$ cat src/rtl/mathbox_pkg.sv
// Shared definitions for the Math Box CPU front end: FSM states, CPU register
// offsets, the command window decode and status bit positions.
package mathbox_pkg;

  typedef enum logic [1:0] {
    ST_IDLE   = 2'd0,
    ST_LOAD   = 2'd1,
    ST_RUN    = 2'd2,
    ST_SETTLE = 2'd3
  } mb_state_e;

  localparam logic [6:0] MB_STATUS   = 7'h40;
  localparam logic [6:0] MB_RES_LO   = 7'h60;
  localparam logic [6:0] MB_RES_HI   = 7'h70;
  localparam logic [6:0] MB_CMD_MASK = 7'h60;

  localparam int STAT_BUSY_BIT    = 7;
  localparam int STAT_TIMEOUT_BIT = 6;

  // Offsets 0x00-0x1F start a program; the low bits are the start address.
  function automatic logic is_cmd(input logic [6:0] addr);
    return (addr & MB_CMD_MASK) == 7'h00;
  endfunction

endpackage

$ cat src/rtl/mathbox_watchdog.sv
// Saturating run-cycle counter; term flags the cycle whose update reaches
// all-ones so the FSM can leave RUN on that same edge.
module mathbox_watchdog #(
  parameter int TIMEOUT_W = 10
) (
  input  logic                 clk,
  input  logic                 reset,
  input  logic                 clr,
  input  logic                 en,
  output logic [TIMEOUT_W-1:0] cnt,
  output logic                 term
);

  logic [TIMEOUT_W-1:0] cnt_d;
  logic [TIMEOUT_W-1:0] cnt_q;

  // Next count: clear wins, then a saturating increment.
  always_comb begin
    cnt_d = cnt_q;
    if (clr) begin
      cnt_d = {TIMEOUT_W{1'b0}};
    end else if (en && (cnt_q != {TIMEOUT_W{1'b1}})) begin
      cnt_d = cnt_q + {{(TIMEOUT_W-1){1'b0}}, 1'b1};
    end else begin
      cnt_d = cnt_q;
    end
  end

  // Counter register.
  always_ff @(posedge clk or posedge reset) begin
    if (reset) begin
      cnt_q <= {TIMEOUT_W{1'b0}};
    end else begin
      cnt_q <= cnt_d;
    end
  end

  assign cnt  = cnt_q;
  assign term = (cnt_d == {TIMEOUT_W{1'b1}});

endmodule

$ cat src/rtl/mathbox_host_if.sv
// CPU-side front end of the Math Box: starts microprograms on command writes,
// tracks busy/timeout from the sequencer and serves status/result reads.
module mathbox_host_if
  import mathbox_pkg::*;
#(
  parameter int TIMEOUT_W = 10,
  parameter int START_W   = 5
) (
  input  logic               clk,
  input  logic               reset,
  input  logic [6:0]         cpu_addr,
  input  logic [7:0]         cpu_din,
  input  logic               cpu_we,
  input  logic               cpu_re,
  output logic [7:0]         cpu_dout,
  output logic [7:0]         alu_din,
  output logic               pc_load,
  output logic [START_W-1:0] pc_start,
  output logic               begin_n,
  input  logic               pcen_n,
  input  logic [15:0]        alu_result,
  output logic               busy,
  output logic               timeout
);

  mb_state_e            state_d, state_q;
  logic [7:0]           cpu_dout_d, cpu_dout_q;
  logic [7:0]           alu_din_d, alu_din_q;
  logic [START_W-1:0]   pc_start_d, pc_start_q;
  logic                 pc_load_d, pc_load_q;
  logic                 begin_n_d, begin_n_q;
  logic                 busy_d, busy_q;
  logic                 timeout_d, timeout_q;
  logic [15:0]          result_d, result_q;
  logic [7:0]           status_s;
  logic                 cmd_wr_s;
  logic                 wd_clr_s;
  logic                 wd_en_s;
  logic                 wd_term_s;
  logic [TIMEOUT_W-1:0] wd_cnt_s;

  mathbox_watchdog #(.TIMEOUT_W(TIMEOUT_W)) u_watchdog (
    .clk   (clk),
    .reset (reset),
    .clr   (wd_clr_s),
    .en    (wd_en_s),
    .cnt   (wd_cnt_s),
    .term  (wd_term_s)
  );

  assign cmd_wr_s = cpu_we && is_cmd(cpu_addr);

  // Status byte as seen before this edge's updates.
  always_comb begin
    status_s                   = 8'h00;
    status_s[STAT_BUSY_BIT]    = busy_q;
    status_s[STAT_TIMEOUT_BIT] = timeout_q;
  end

  // Sequencing: a command write restarts from any state, otherwise walk the FSM.
  always_comb begin
    state_d    = state_q;
    alu_din_d  = alu_din_q;
    pc_start_d = pc_start_q;
    pc_load_d  = 1'b0;
    begin_n_d  = begin_n_q;
    busy_d     = busy_q;
    timeout_d  = timeout_q;
    result_d   = result_q;
    wd_clr_s   = 1'b0;
    wd_en_s    = 1'b0;
    if (cmd_wr_s) begin
      alu_din_d  = cpu_din;
      pc_start_d = cpu_addr[START_W-1:0];
      pc_load_d  = 1'b1;
      begin_n_d  = 1'b1;
      busy_d     = 1'b1;
      timeout_d  = 1'b0;
      state_d    = ST_LOAD;
    end else begin
      case (state_q)
        ST_IDLE: begin
          state_d = ST_IDLE;
        end
        ST_LOAD: begin
          begin_n_d = 1'b0;
          wd_clr_s  = 1'b1;
          state_d   = ST_RUN;
        end
        ST_RUN: begin
          begin_n_d = 1'b0;
          wd_en_s   = 1'b1;
          // A zero count marks the first RUN cycle, where pcen_n is not yet valid.
          if (pcen_n && (wd_cnt_s != {TIMEOUT_W{1'b0}})) begin
            state_d = ST_SETTLE;
          end else if (wd_term_s) begin
            timeout_d = 1'b1;
            state_d   = ST_SETTLE;
          end else begin
            state_d = ST_RUN;
          end
        end
        ST_SETTLE: begin
          result_d  = alu_result;
          begin_n_d = 1'b1;
          busy_d    = 1'b0;
          state_d   = ST_IDLE;
        end
        default: begin
          begin_n_d = 1'b1;
          busy_d    = 1'b0;
          state_d   = ST_IDLE;
        end
      endcase
    end
  end

  // Read mux; a read paired with a command write reports the pre-write status.
  always_comb begin
    cpu_dout_d = cpu_dout_q;
    if (cpu_re) begin
      if (cmd_wr_s) begin
        cpu_dout_d = status_s;
      end else begin
        case (cpu_addr)
          MB_STATUS: cpu_dout_d = status_s;
          MB_RES_LO: cpu_dout_d = result_q[7:0];
          MB_RES_HI: cpu_dout_d = result_q[15:8];
          default:   cpu_dout_d = 8'h00;
        endcase
      end
    end else begin
      cpu_dout_d = cpu_dout_q;
    end
  end

  // All host-interface state.
  always_ff @(posedge clk or posedge reset) begin
    if (reset) begin
      state_q    <= ST_IDLE;
      cpu_dout_q <= 8'h00;
      alu_din_q  <= 8'h00;
      pc_start_q <= {START_W{1'b0}};
      pc_load_q  <= 1'b0;
      begin_n_q  <= 1'b1;
      busy_q     <= 1'b0;
      timeout_q  <= 1'b0;
      result_q   <= 16'h0000;
    end else begin
      state_q    <= state_d;
      cpu_dout_q <= cpu_dout_d;
      alu_din_q  <= alu_din_d;
      pc_start_q <= pc_start_d;
      pc_load_q  <= pc_load_d;
      begin_n_q  <= begin_n_d;
      busy_q     <= busy_d;
      timeout_q  <= timeout_d;
      result_q   <= result_d;
    end
  end

  assign cpu_dout = cpu_dout_q;
  assign alu_din  = alu_din_q;
  assign pc_start = pc_start_q;
  assign pc_load  = pc_load_q;
  assign begin_n  = begin_n_q;
  assign busy     = busy_q;
  assign timeout  = timeout_q;

endmodule

$ cat config.mk
export PLATFORM = ihp-sg13g2
export DESIGN_NAME = mathbox_host_if
export DESIGN_NICKNAME = d
export VERILOG_FILES = /design/src/rtl/mathbox_pkg.sv /design/src/rtl/mathbox_watchdog.sv /design/src/rtl/mathbox_host_if.sv
export SDC_FILE = /design/constraint.sdc
export NUM_CORES = 1
export LEC_CHECK = 0
export ABC_AREA = 1
export BUFFER_PORTS_ARGS = -buffer_cell sg13g2_buf_2
export CAP_MARGIN = 20
export CORE_ASPECT_RATIO = 1.75
export CORE_MARGIN = 17
export CORE_UTILIZATION = 50
export CTS_CLUSTER_DIAMETER = 120
export CTS_CLUSTER_SIZE = 7
export DETAILED_ROUTE_END_ITERATION = 6
export PLACE_DENSITY = 0.84
export SLEW_MARGIN = 20
export SYNTH_ARGS = -nofsm -noshare
export SYNTH_HDL_FRONTEND = slang
export SYNTH_HIERARCHICAL = 1
export SYNTH_SLANG_ARGS = --single-unit
$ cat constraint.sdc
create_clock -name clk -period 2.15 [get_ports clk]
set_input_delay 0.1075 -clock clk [delete_from_list [all_inputs] [get_ports clk]]
set_output_delay 0.1075 -clock clk [all_outputs]
set_load 0.05 [all_outputs]
==> results of run 1 <==
-- state kept, by name (all words and copies together) (netlist names) --
signal	cells
alu_din	8
result_q	16
busy	1
cpu_dout	8
pc_start	5
begin_n	1
timeout	1
u_watchdog/cnt	10
pc_load	1
state_q	2
-- power groups by stage --
| stage | combinational, mW | sequential (mW) | clock, mW |
|---|---|---|---|
| global placement | 0.534 | 1.82 | 0 |
| detailed placement | 0.548 | 1.83 | 0 |
| global route | 0.601 | 1.83 | 0.398 |
| floorplan | 0.329 | 1.89 | 0 |
| CTS | 0.551 | 1.81 | 0.361 |
| finish | 0.548 | 1.80 | 0.351 |
-- critical path, stage by stage, from the launching register on --
cell and delay, ps:
dfrbpq_1 210, nor2b_1 110, inv_1 60, nor2_1 100, nand2_1 70, inv_1 80, nand3_1 170, nor2b_2 130
nand2_2 70, o21ai_1 90, nand3_1 110, nor2_1 90, nand2_1 80, nor2b_2 50, nor2b_1 120, a21oi_1 90
nor2_1 60
-- cells in the final DEF (no fill, tap or decap) --
master	Yosys	final
nor3_1	5	5
inv_4	1	1
nor2_1	23	23
mux2_1	26	26
nand2b_2	1	1
nor3_2	2	2
and2_1	1	1
nor2_2	3	3
dfrbpq_1	53	53
inv_2	1	1
buf_2	0	60
a22oi_1	6	6
a21o_1	1	1
nand2_2	3	3
buf_4	1	9
nand2_1	30	30
nor2b_2	4	4
o21ai_1	5	5
and3_1	1	1
inv_1	25	28
buf_1	1	13
nand2b_1	2	2
nor2b_1	6	6
a21oi_1	16	16
nand4_1	2	2
nand3_1	8	8
-- worst min path at each step --
stage	from	slack [ps]	endpoint
finish	alu_result[6]	70	result_q[6]
global placement	pc_start[4]	280	pc_start[4]
global route	cpu_din[0]	40	alu_din[0]
floorplan	cpu_re	220	cpu_dout[6]
CTS	alu_result[6]	50	result_q[6]
detailed placement	result_q[7]	290	result_q[7]
-- layout make-up --
class	instances	area [sq um]
clock buffers	9	130.6
flip-flops and latches	53	2596
fillers	453	3418
repair buffers	73	638.7
inverters	27	154.2
clock inverters	3	16.33
multi-input cells	145	1522
-- per-stage QoR --
stage	power, mW	cell area (sq um)	util [%]	hold WS, ps
after floorplan	2.224	4387	-	221.6
after global placement	2.350	4912	57.94	277.7
after detailed placement	2.373	4912	57.94	286.5
after CTS	2.721	5059	59.67	53.20
after global routing	2.831	5059	59.67	39.87
final	2.703	5059	59.67	67.76
-- cells by family after synthesis --
group	synth area share [%]
AO/OA/AOI/OAI	6.116
buffers and inverters	6.121
flip-flops	59.18
multiplexers	10.75
AND/OR/NAND/NOR	17.83
-- per-layer routing --
layer | wire, um | vias to the layer above
Metal5 | 0 | -
Metal3 | 2681 | 61
Metal1 | - | 960
Metal2 | 4677 | 788
Metal4 | 386 | 0
==> results.json, run 1 <==
{
  "status": "finished, final reports clean",
  "crit_type": "reg -> reg",
  "power.switching_mw": 0.6051,
  "yosysTopAreaCellShare_pct": 59.18,
  "grt_pass1_wl_um": 12160,
  "combinationalPowerShare_pct": 20.3,
  "cp-endpoint": "timeout",
  "vias": 1809,
  "synth_area_leaders": "dfrbpq_1 (59%), mux2_1 (11%), nand2_1 (5.0%)",
  "antenna_left": 0,
  "ys_types": 27,
  "tritoncts": "done",
  "power.leakage_nw": 241.1,
  "metal3_usage_pct": 8.411,
  "end_kind": "register",
  "powerDensity_mw_per_mm2": 534.4,
  "rsz0062_at_grt": "false",
  "r2r_cells": 16,
  "switching_share_pct": 22.39,
  "drive_gt1_share_pct": 27.10,
  "initial_core_util_pct": 51.76,
  "use_metal4_pct": 0,
  "synth_seq_cells": 53,
  "htree_levels": 3,
  "dp_hpwl_um": 6495,
  "portBuffers": 60,
  "worstSetupStartpointType": "register",
  "cts_buffers": 9,
  "clkLatencyLatePin_ps": 230,
  "grt-busiest-layer": "Metal2",
  "fin_skew_ps": 6.771,
  "postLayoutSetupSlackWorst_ps": 333.8,
  "area_growth_pct": 15.30,
  "die_h_um": 157.9,
  "ios": 61,
  "r2r_end": "timeout",
  "clk_path_buf_depth": 2,
  "setup-violations-final": 0,
  "cp_data_arrival_time_ps": 1920,
  "drv_slew": 0,
  "ys_seq_area_share_pct": 59.18,
  "drv_cap": 0,
  "synth_most_common_cell": "dfrbpq_1",
  "die_area_sq_mm": 0.01655,
  "critPathMaxFanout": 4,
  "period_needed_ps": 1816,
  "grt_max_degree": 9,
  "remaining_drc_errors": 0,
  "tightest_slew_ps": 347.0,
  "vias_per_cell": 5.835,
  "placed_cells": 298,
  "power_frac_clock_pct": 13.0,
  "fin_crit_sh_pct": 84.47,
  "synth_area_leader_cell": "dfrbpq_1",
  "rows": 32,
  "synth_fp_nets": 266,
  "worstPathRequired_ps": 2250,
  "cts_sinks": 53,
  "drv_fanout": 0,
  "synthCells": 230,
  "drt_iter0_drc": 140,
  "pre_cts_slack_ps": 300.1,
  "r2r_slack_ps": 330,
  "post-cts-setup-buffers": 0,
  "ctsHoldBuffers": 0,
  "fin_nets": 345,
  "clk_pin_slew_ps": 50,
  "yosysWarnings": 4,
  "track_usage_pct": 7.020,
  "cp-startpoint": "state_q[1]",
  "hp-class": "in -> reg",
  "cts_root_buf": "buf_4",
  "cts-resized-gates": 0,
  "grt_overflow": 0,
  "p_seq_share_pct": 66.8,
  "synth_ff_type": "dfrbpq_1",
  "die_w_um": 104.8,
  "power.internal_mw": 2.098,
  "n_antenna_cell": 0,
  "avgSynthCellArea_sq_um": 19.07,
  "r2r_start": "state_q[1]",
  "grt_use_metal2_pct": 21.40,
  "maxSlewHeadroom_pct": 86.16,
  "ir_worst_vdd_v": 0.004540,
  "core_sq_mm": 0.008477,
  "hold_viol": 0,
  "wl_per_cell_um": 24.98,
  "holdPathStages": 3,
  "drt-total-wl_um": 7744,
  "syn-cell-area_sq_mm": 0.004387,
  "tap_cells": 0,
  "dr.pass1.iters": 4,
  "ys_top_cells_by_count": "dfrbpq_1 (53), nand2_1 (30), mux2_1 (26), inv_1 (25), nor2_1 (23)",
  "tns_ps": 0,
  "max_freq_mhz": 550.6,
  "final_cell_count_no_fill": 310,
  "antenna_found_initial": 0,
  "gp_congestion": 0.4808,
  "grt_pass1_vias": 1804
}
Power figures use the tool's default switching activity.
==> run 2, diff against run 1 <==
Clock period 2.15 ns to 1.8 ns, I/O delays scaled along.
==> run 2 against run 1 <==
Clock skew fell by 1.7 ps. Cell count rose by 1.9%. Via count fell by 0.83%. Utilization rose by 0.75 points. Sequential share of layout area fell by 0.60 points. Global-route usage fell by 0.47 points. Final area rose by 1.3%. Sequential power rose by 19%. Hold slack got worse by 28 ps. Largest cell class unchanged.
==> results.json, run 2 (synthesized netlist as in run 1, its figures left out) <==
{
  "status": "finished, final reports clean",
  "antenna_left": 0,
  "portBuffers": 60,
  "htree_levels": 3,
  "die_area_sq_mm": 0.01655,
  "fin_area_sq_mm": 0.005122,
  "vias_per_cell": 5.677,
  "ios": 61,
  "clk_pin_slew_ps": 50,
  "end_kind": "register",
  "cpMostUsedCell": "nor2b_2",
  "top_layer_used": "Metal4",
  "vias": 1794,
  "cp_data_arrival_time_ps": 1810,
  "initial_core_util_pct": 51.76,
  "crit_type": "reg -> reg",
  "fin_crit_sh_pct": 94.06,
  "worstPathRequired_ps": 1910,
  "antenna_found_initial": 0,
  "rows": 32,
  "drive_gt1_share_pct": 28.80,
  "pre_cts_slack_ps": 58.44,
  "cpLargestDelayFamily": "simple AND/OR/NAND/NOR gates",
  "track_usage_pct": 6.553,
  "powerDensity_mw_per_mm2": 635.1,
  "placed_area_sq_mm": 0.004933,
  "die_h_um": 157.9,
  "grt_overflow": 0,
  "cts_root_buf": "buf_4",
  "dr.pass1.iters": 4,
  "wl_metal4_um": 210,
  "tap_cells": 0,
  "crit_chain": "nor2b_2, inv_2, nor2_2, nand2_2, inv_2, nand4_1, nor3_2, nand3_1, nand2b_1, nor2b_2, nand2_1, nor2b_2, nor2b_2, a21oi_1, nor2_1",
  "power_mw": 3.253,
  "hp-class": "in -> reg",
  "largest_reg_flops": 16,
  "setup-violations-final": 0,
  "drt-total-wl_um": 7545,
  "remaining_drc_errors": 0,
  "dp_hpwl_um": 6187,
  "clk_path_buf_depth": 2,
  "power.leakage_nw": 239.5,
  "area_growth_pct": 16.75,
  "wl_per_cell_um": 23.88,
  "largest_register": "result_q",
  "cts_buffers": 9,
  "crit_slowest_cell": "dfrbpq_2",
  "dr_wl_metal3_um": 2641,
  "hold_viol": 0,
  "period_needed_ps": 1693,
  "clkLatencyLatePin_ps": 230,
  "drv_fanout": 0,
  "grt_max_degree": 9,
  "postLayoutSetupSlackWorst_ps": 106.8,
  "die_w_um": 104.8,
  "grt_pass1_wl_um": 11510,
  "placed_cells": 301,
  "wl_metal2_um": 4694,
  "ctsHoldBuffers": 0,
  "worstSetupStartpointType": "register",
  "maxSlewHeadroom_pct": 90.79,
  "grt_pass1_vias": 1783,
  "post-route-util_pct": 60.42,
  "rsz0062_at_grt": "false",
  "drv_slew": 0,
  "tightest_slew_ps": 231.0,
  "final_cell_count_no_fill": 316,
  "max_freq_mhz": 590.6,
  "tritoncts": "done",
  "n_antenna_cell": 0,
  "layout_common_cells": "buf_2 (60), dfrbpq_1 (52), nand2_1 (29)",
  "fin_nets": 351,
  "tns_ps": 0,
  "drt_iter0_drc": 116,
  "core_sq_mm": 0.008477,
  "fin_skew_ps": 5.055,
  "whs_ps": 40.01,
  "max_stage_delay_ps": 210,
  "ir_worst_vdd_v": 0.004460,
  "drv_cap": 0,
  "cts_sinks": 53,
  "gp_congestion": 0.4757,
  "critical_path_buf_inv_count": 2,
  "final_common_cell": "buf_2",
  "critPathMaxFanout": 4
}
-- run 2: cell count changes in the layout (fill, tap and decap cells not counted) --
cell      previous run  this run
inv_1               28        26
inv_2                1         3
buf_1               13        19
nand2_2              3         4
nand2_1             30        29
nor2b_2              4         6
nor2_2               3         4
dfrbpq_2             0         1
nor2b_1              6         4
dfrbpq_1            53        52
nor2_1              23        22
-- run 2: path summary, 6_finish.rpt --
path / start / end / slack [ps] / depth (start not counted)
max in group asynchronous: reset / result_q[4] / 1150 / 4
worst max register to register: state_q[1] / timeout / 110 / 15
worst min-delay path: alu_result[7] / result_q[7] / 40 / 3
worst max-delay path: state_q[1] / timeout / 110 / 15
worst min register to register: result_q[7] / result_q[7] / 290 / 2
min in group asynchronous: reset / u_watchdog/cnt[8] / 100 / 2
-- run 2: what timing repair did --
| action | CTS | global route |
|---|---|---|
| gates resized for setup | 0 | 7 |
| endpoints found under the setup margin | 0 | 2 |
| setup buffers | 0 | 3 |
-- run 2: worst register-to-register path: cells and delay by family (launching register included) --
family	cells	stage delay, ps
AOI/OAI and AO/OA	1	70
buffers and inverters	2	100
DFF	1	210
and+or+nand+nor	12	1200
-- run 2: layer usage --
layer	track usage (%)	vias up
Metal1	-	969
Metal2	19.82	799
Metal3	7.967	26
Metal4	0	0
Metal5	0	-
-- run 2: power breakdown --
part | switching (mW) | total (mW) | internal [mW]
sequential | 0.127 | 2.15 | 2.03
combinational | 0.373 | 0.676 | 0.303
clock | 0.234 | 0.424 | 0.189
total | 0.734 | 3.25 | 2.52
-- run 2: area by class of cell --
cell class	instances	area (sq um)
fill	447	3355
clock inverter	3	16.33
timing repair buffer	79	682.2
multi-input combinational	145	1537
sequential	53	2598
clock buffer	9	130.6
inverter	27	157.9
==> run 3, diff against run 2 <==
Settings changed: ABC_AREA 1 to not set, PLACE_DENSITY 0.84 to 0.85.
==> run 3 against run 2 <==
Clock power barely moved. Synthesized area down 3.2%. Clock-buffer cell count unchanged.
==> results.json, run 3 <==
{
  "status": "finished, final reports clean",
  "crit_type": "reg -> reg",
  "worstPathRequired_ps": 1900,
  "antenna_left": 0,
  "fin_crit_sh_pct": 76.58,
  "layout_common_cells": "buf_2 (60), dfrbpq_1 (53), mux2_1 (32)",
  "synth_area_leaders": "dfrbpq_1 (61%), mux2_1 (14%), o21ai_1 (3.0%)",
  "tritoncts": "done",
  "drt_iter0_drc": 135,
  "crit_chain": "nand2b_1, nor2_1, inv_1, o21ai_1, nor4_1, nand3b_1, a21o_1, a21oi_1",
  "synth_seq_cells": 53,
  "synth_fp_nets": 236,
  "grt_max_degree": 9,
  "hp-class": "in -> reg",
  "postLayoutSetupSlackWorst_ps": 421.6,
  "drive_gt1_share_pct": 26.60,
  "period_needed_ps": 1378,
  "area_growth_pct": 17.51,
  "maxSlewHeadroom_pct": 81.51,
  "syn-cell-area_sq_mm": 0.004248,
  "synthCells": 200,
  "synthMuxAreaShare_pct": 13.67,
  "pre_cts_slack_ps": 426.6,
  "track_usage_pct": 6.937,
  "drv_fanout": 0,
  "ir_worst_vdd_v": 0.005974,
  "grt_pass1_vias": 1765,
  "end_kind": "register",
  "drv_cap": 0,
  "synth_area_leader_cell": "dfrbpq_1",
  "post-route-util_pct": 61.63,
  "ys_seq_area_share_pct": 61.13,
  "synth_comb_area_leader": "simple AND/OR/NAND/NOR gates",
  "yosysWarnings": 4,
  "placed_cells": 270,
  "largest_reg_flops": 16,
  "max_freq_mhz": 725.5,
  "initial_core_util_pct": 52.44,
  "ys_top_cells_by_count": "dfrbpq_1 (53), mux2_1 (32), o21ai_1 (14), a21oi_1 (12), nor2_1 (12)",
  "tightest_slew_ps": 463.6,
  "gp_congestion": 0.4899,
  "fillers": 399,
  "max_stage_delay_ps": 220,
  "largest_register": "result_q",
  "fin_skew_ps": 6.004,
  "cts_root_buf": "buf_4",
  "remaining_drc_errors": 0,
  "fin_nets": 317,
  "avgSynthCellArea_sq_um": 21.24,
  "antenna_found_initial": 0,
  "cts_sinks": 53,
  "ios": 61,
  "vias": 1718,
  "ys_types": 27,
  "grt_pass1_wl_um": 11950,
  "worstSetupStartpointType": "register",
  "synth_xor_area_share_pct": 0.6835,
  "drt-total-wl_um": 7624,
  "crit_slowest_cell": "dfrbpq_1",
  "dr.pass1.iters": 4,
  "tns_ps": 0,
  "clkLatencyLatePin_ps": 230,
  "rsz0062_at_grt": "false",
  "setup-violations-final": 0,
  "critPathMaxFanout": 8,
  "tap_cells": 0,
  "n_antenna_cell": 0,
  "rows": 31,
  "clk_pin_slew_ps": 50,
  "post-cts-setup-buffers": 0,
  "die_h_um": 155.9,
  "synth_compound_area_share_pct": 6.918,
  "critical_path_buf_inv_count": 1,
  "wl_per_cell_um": 27.04,
  "portBuffers": 60,
  "grt_overflow": 0,
  "power_mw": 3.178,
  "drv_slew": 0,
  "final_cell_count_no_fill": 282,
  "die_w_um": 103.7,
  "htree_levels": 3,
  "core_sq_mm": 0.008099,
  "power.leakage_nw": 224.3,
  "vias_per_cell": 6.092,
  "r2r_slack_ps": 420,
  "clk_path_buf_depth": 2,
  "hold_viol": 0,
  "die_area_sq_mm": 0.01616,
  "yosys.area_share.simple_pct": 14.52,
  "synth_ff_type": "dfrbpq_1",
  "ctsHoldBuffers": 0,
  "powerDensity_mw_per_mm2": 636.6,
  "final_common_cell": "buf_2",
  "cp_data_arrival_time_ps": 1480,
  "cpLargestDelayFamily": "simple AND/OR/NAND/NOR gates",
  "yosysTopAreaCellShare_pct": 61.13,
  "cts_buffers": 9,
  "cts-resized-gates": 0,
  "synth_most_common_cell": "dfrbpq_1",
  "dp_hpwl_um": 6153
}
==> run 3: worst register-to-register path: stages, from the launching register on <==
cell and delay [ps]:
dfrbpq_1 220, nand2b_1 100, nor2_1 130, inv_1 140
o21ai_1 100, nor4_1 200, nand3b_1 140, a21o_1 130
a21oi_1 90
==> run 3: cell type report <==
type	instances	area [sq um]	share of cell area, %
sequential	53	2596	52.02
multi-input combinational	130	1520	30.46
timing repair buffer	76	667.7	13.38
clock buffer	9	130.6	2.617
inverter	11	59.88	1.200
clock inverter	3	16.33	0.3272
==> run 3: metal layers <==
layer | track usage, % | wire (um) | share of wire [%] | vias up
Metal1 | - | - | - | 904
Metal2 | 19.62 | 4386 | 58 | 777
Metal3 | 9.491 | 3052 | 40 | 37
Metal4 | 0 | 185 | 2.4 | 0
Metal5 | 0 | 0 | 0 | -
==> run 3: where the power goes <==
group          switching, mW  total [mW]  internal [mW]
sequential             0.128        2.13           2.00
combinational          0.322       0.620          0.298
clock                  0.235       0.424          0.189
==> run 3: cells by family (layout without fill, tap and decap cells) <==
| kind of cell | after synthesis | after routing |
|---|---|---|
| xor gates and xnor gates | 2 | 2 |
| AOI/OAI and AO/OA | 31 | 31 |
| muxes | 32 | 32 |
| and+or+nand+nor | 65 | 65 |
| buffers and inverters | 17 | 99 |
| DFF | 53 | 53 |
==> run 3: path summary, 6_finish.rpt <==
kind	from	to	cells after the start
setup / recovery	state_q[1]	timeout	8
hold / removal	alu_result[6]	result_q[6]	2
setup reg to reg	state_q[1]	timeout	8
hold reg to reg	cpu_dout[0]	cpu_dout[0]	2
max in group asynchronous	reset	alu_din[3]	4
min in group asynchronous	reset	u_watchdog/cnt[9]	2
==> run 3: stage by stage <==
step / cell area [sq um] / hold slack, ps
after global routing: 4991 / 25.73
after floorplan: 4248 / 219.1
final: 4991 / 43.57
after global placement: 4844 / 271.7
after detailed placement: 4844 / 277.1
after CTS: 4991 / 33.58
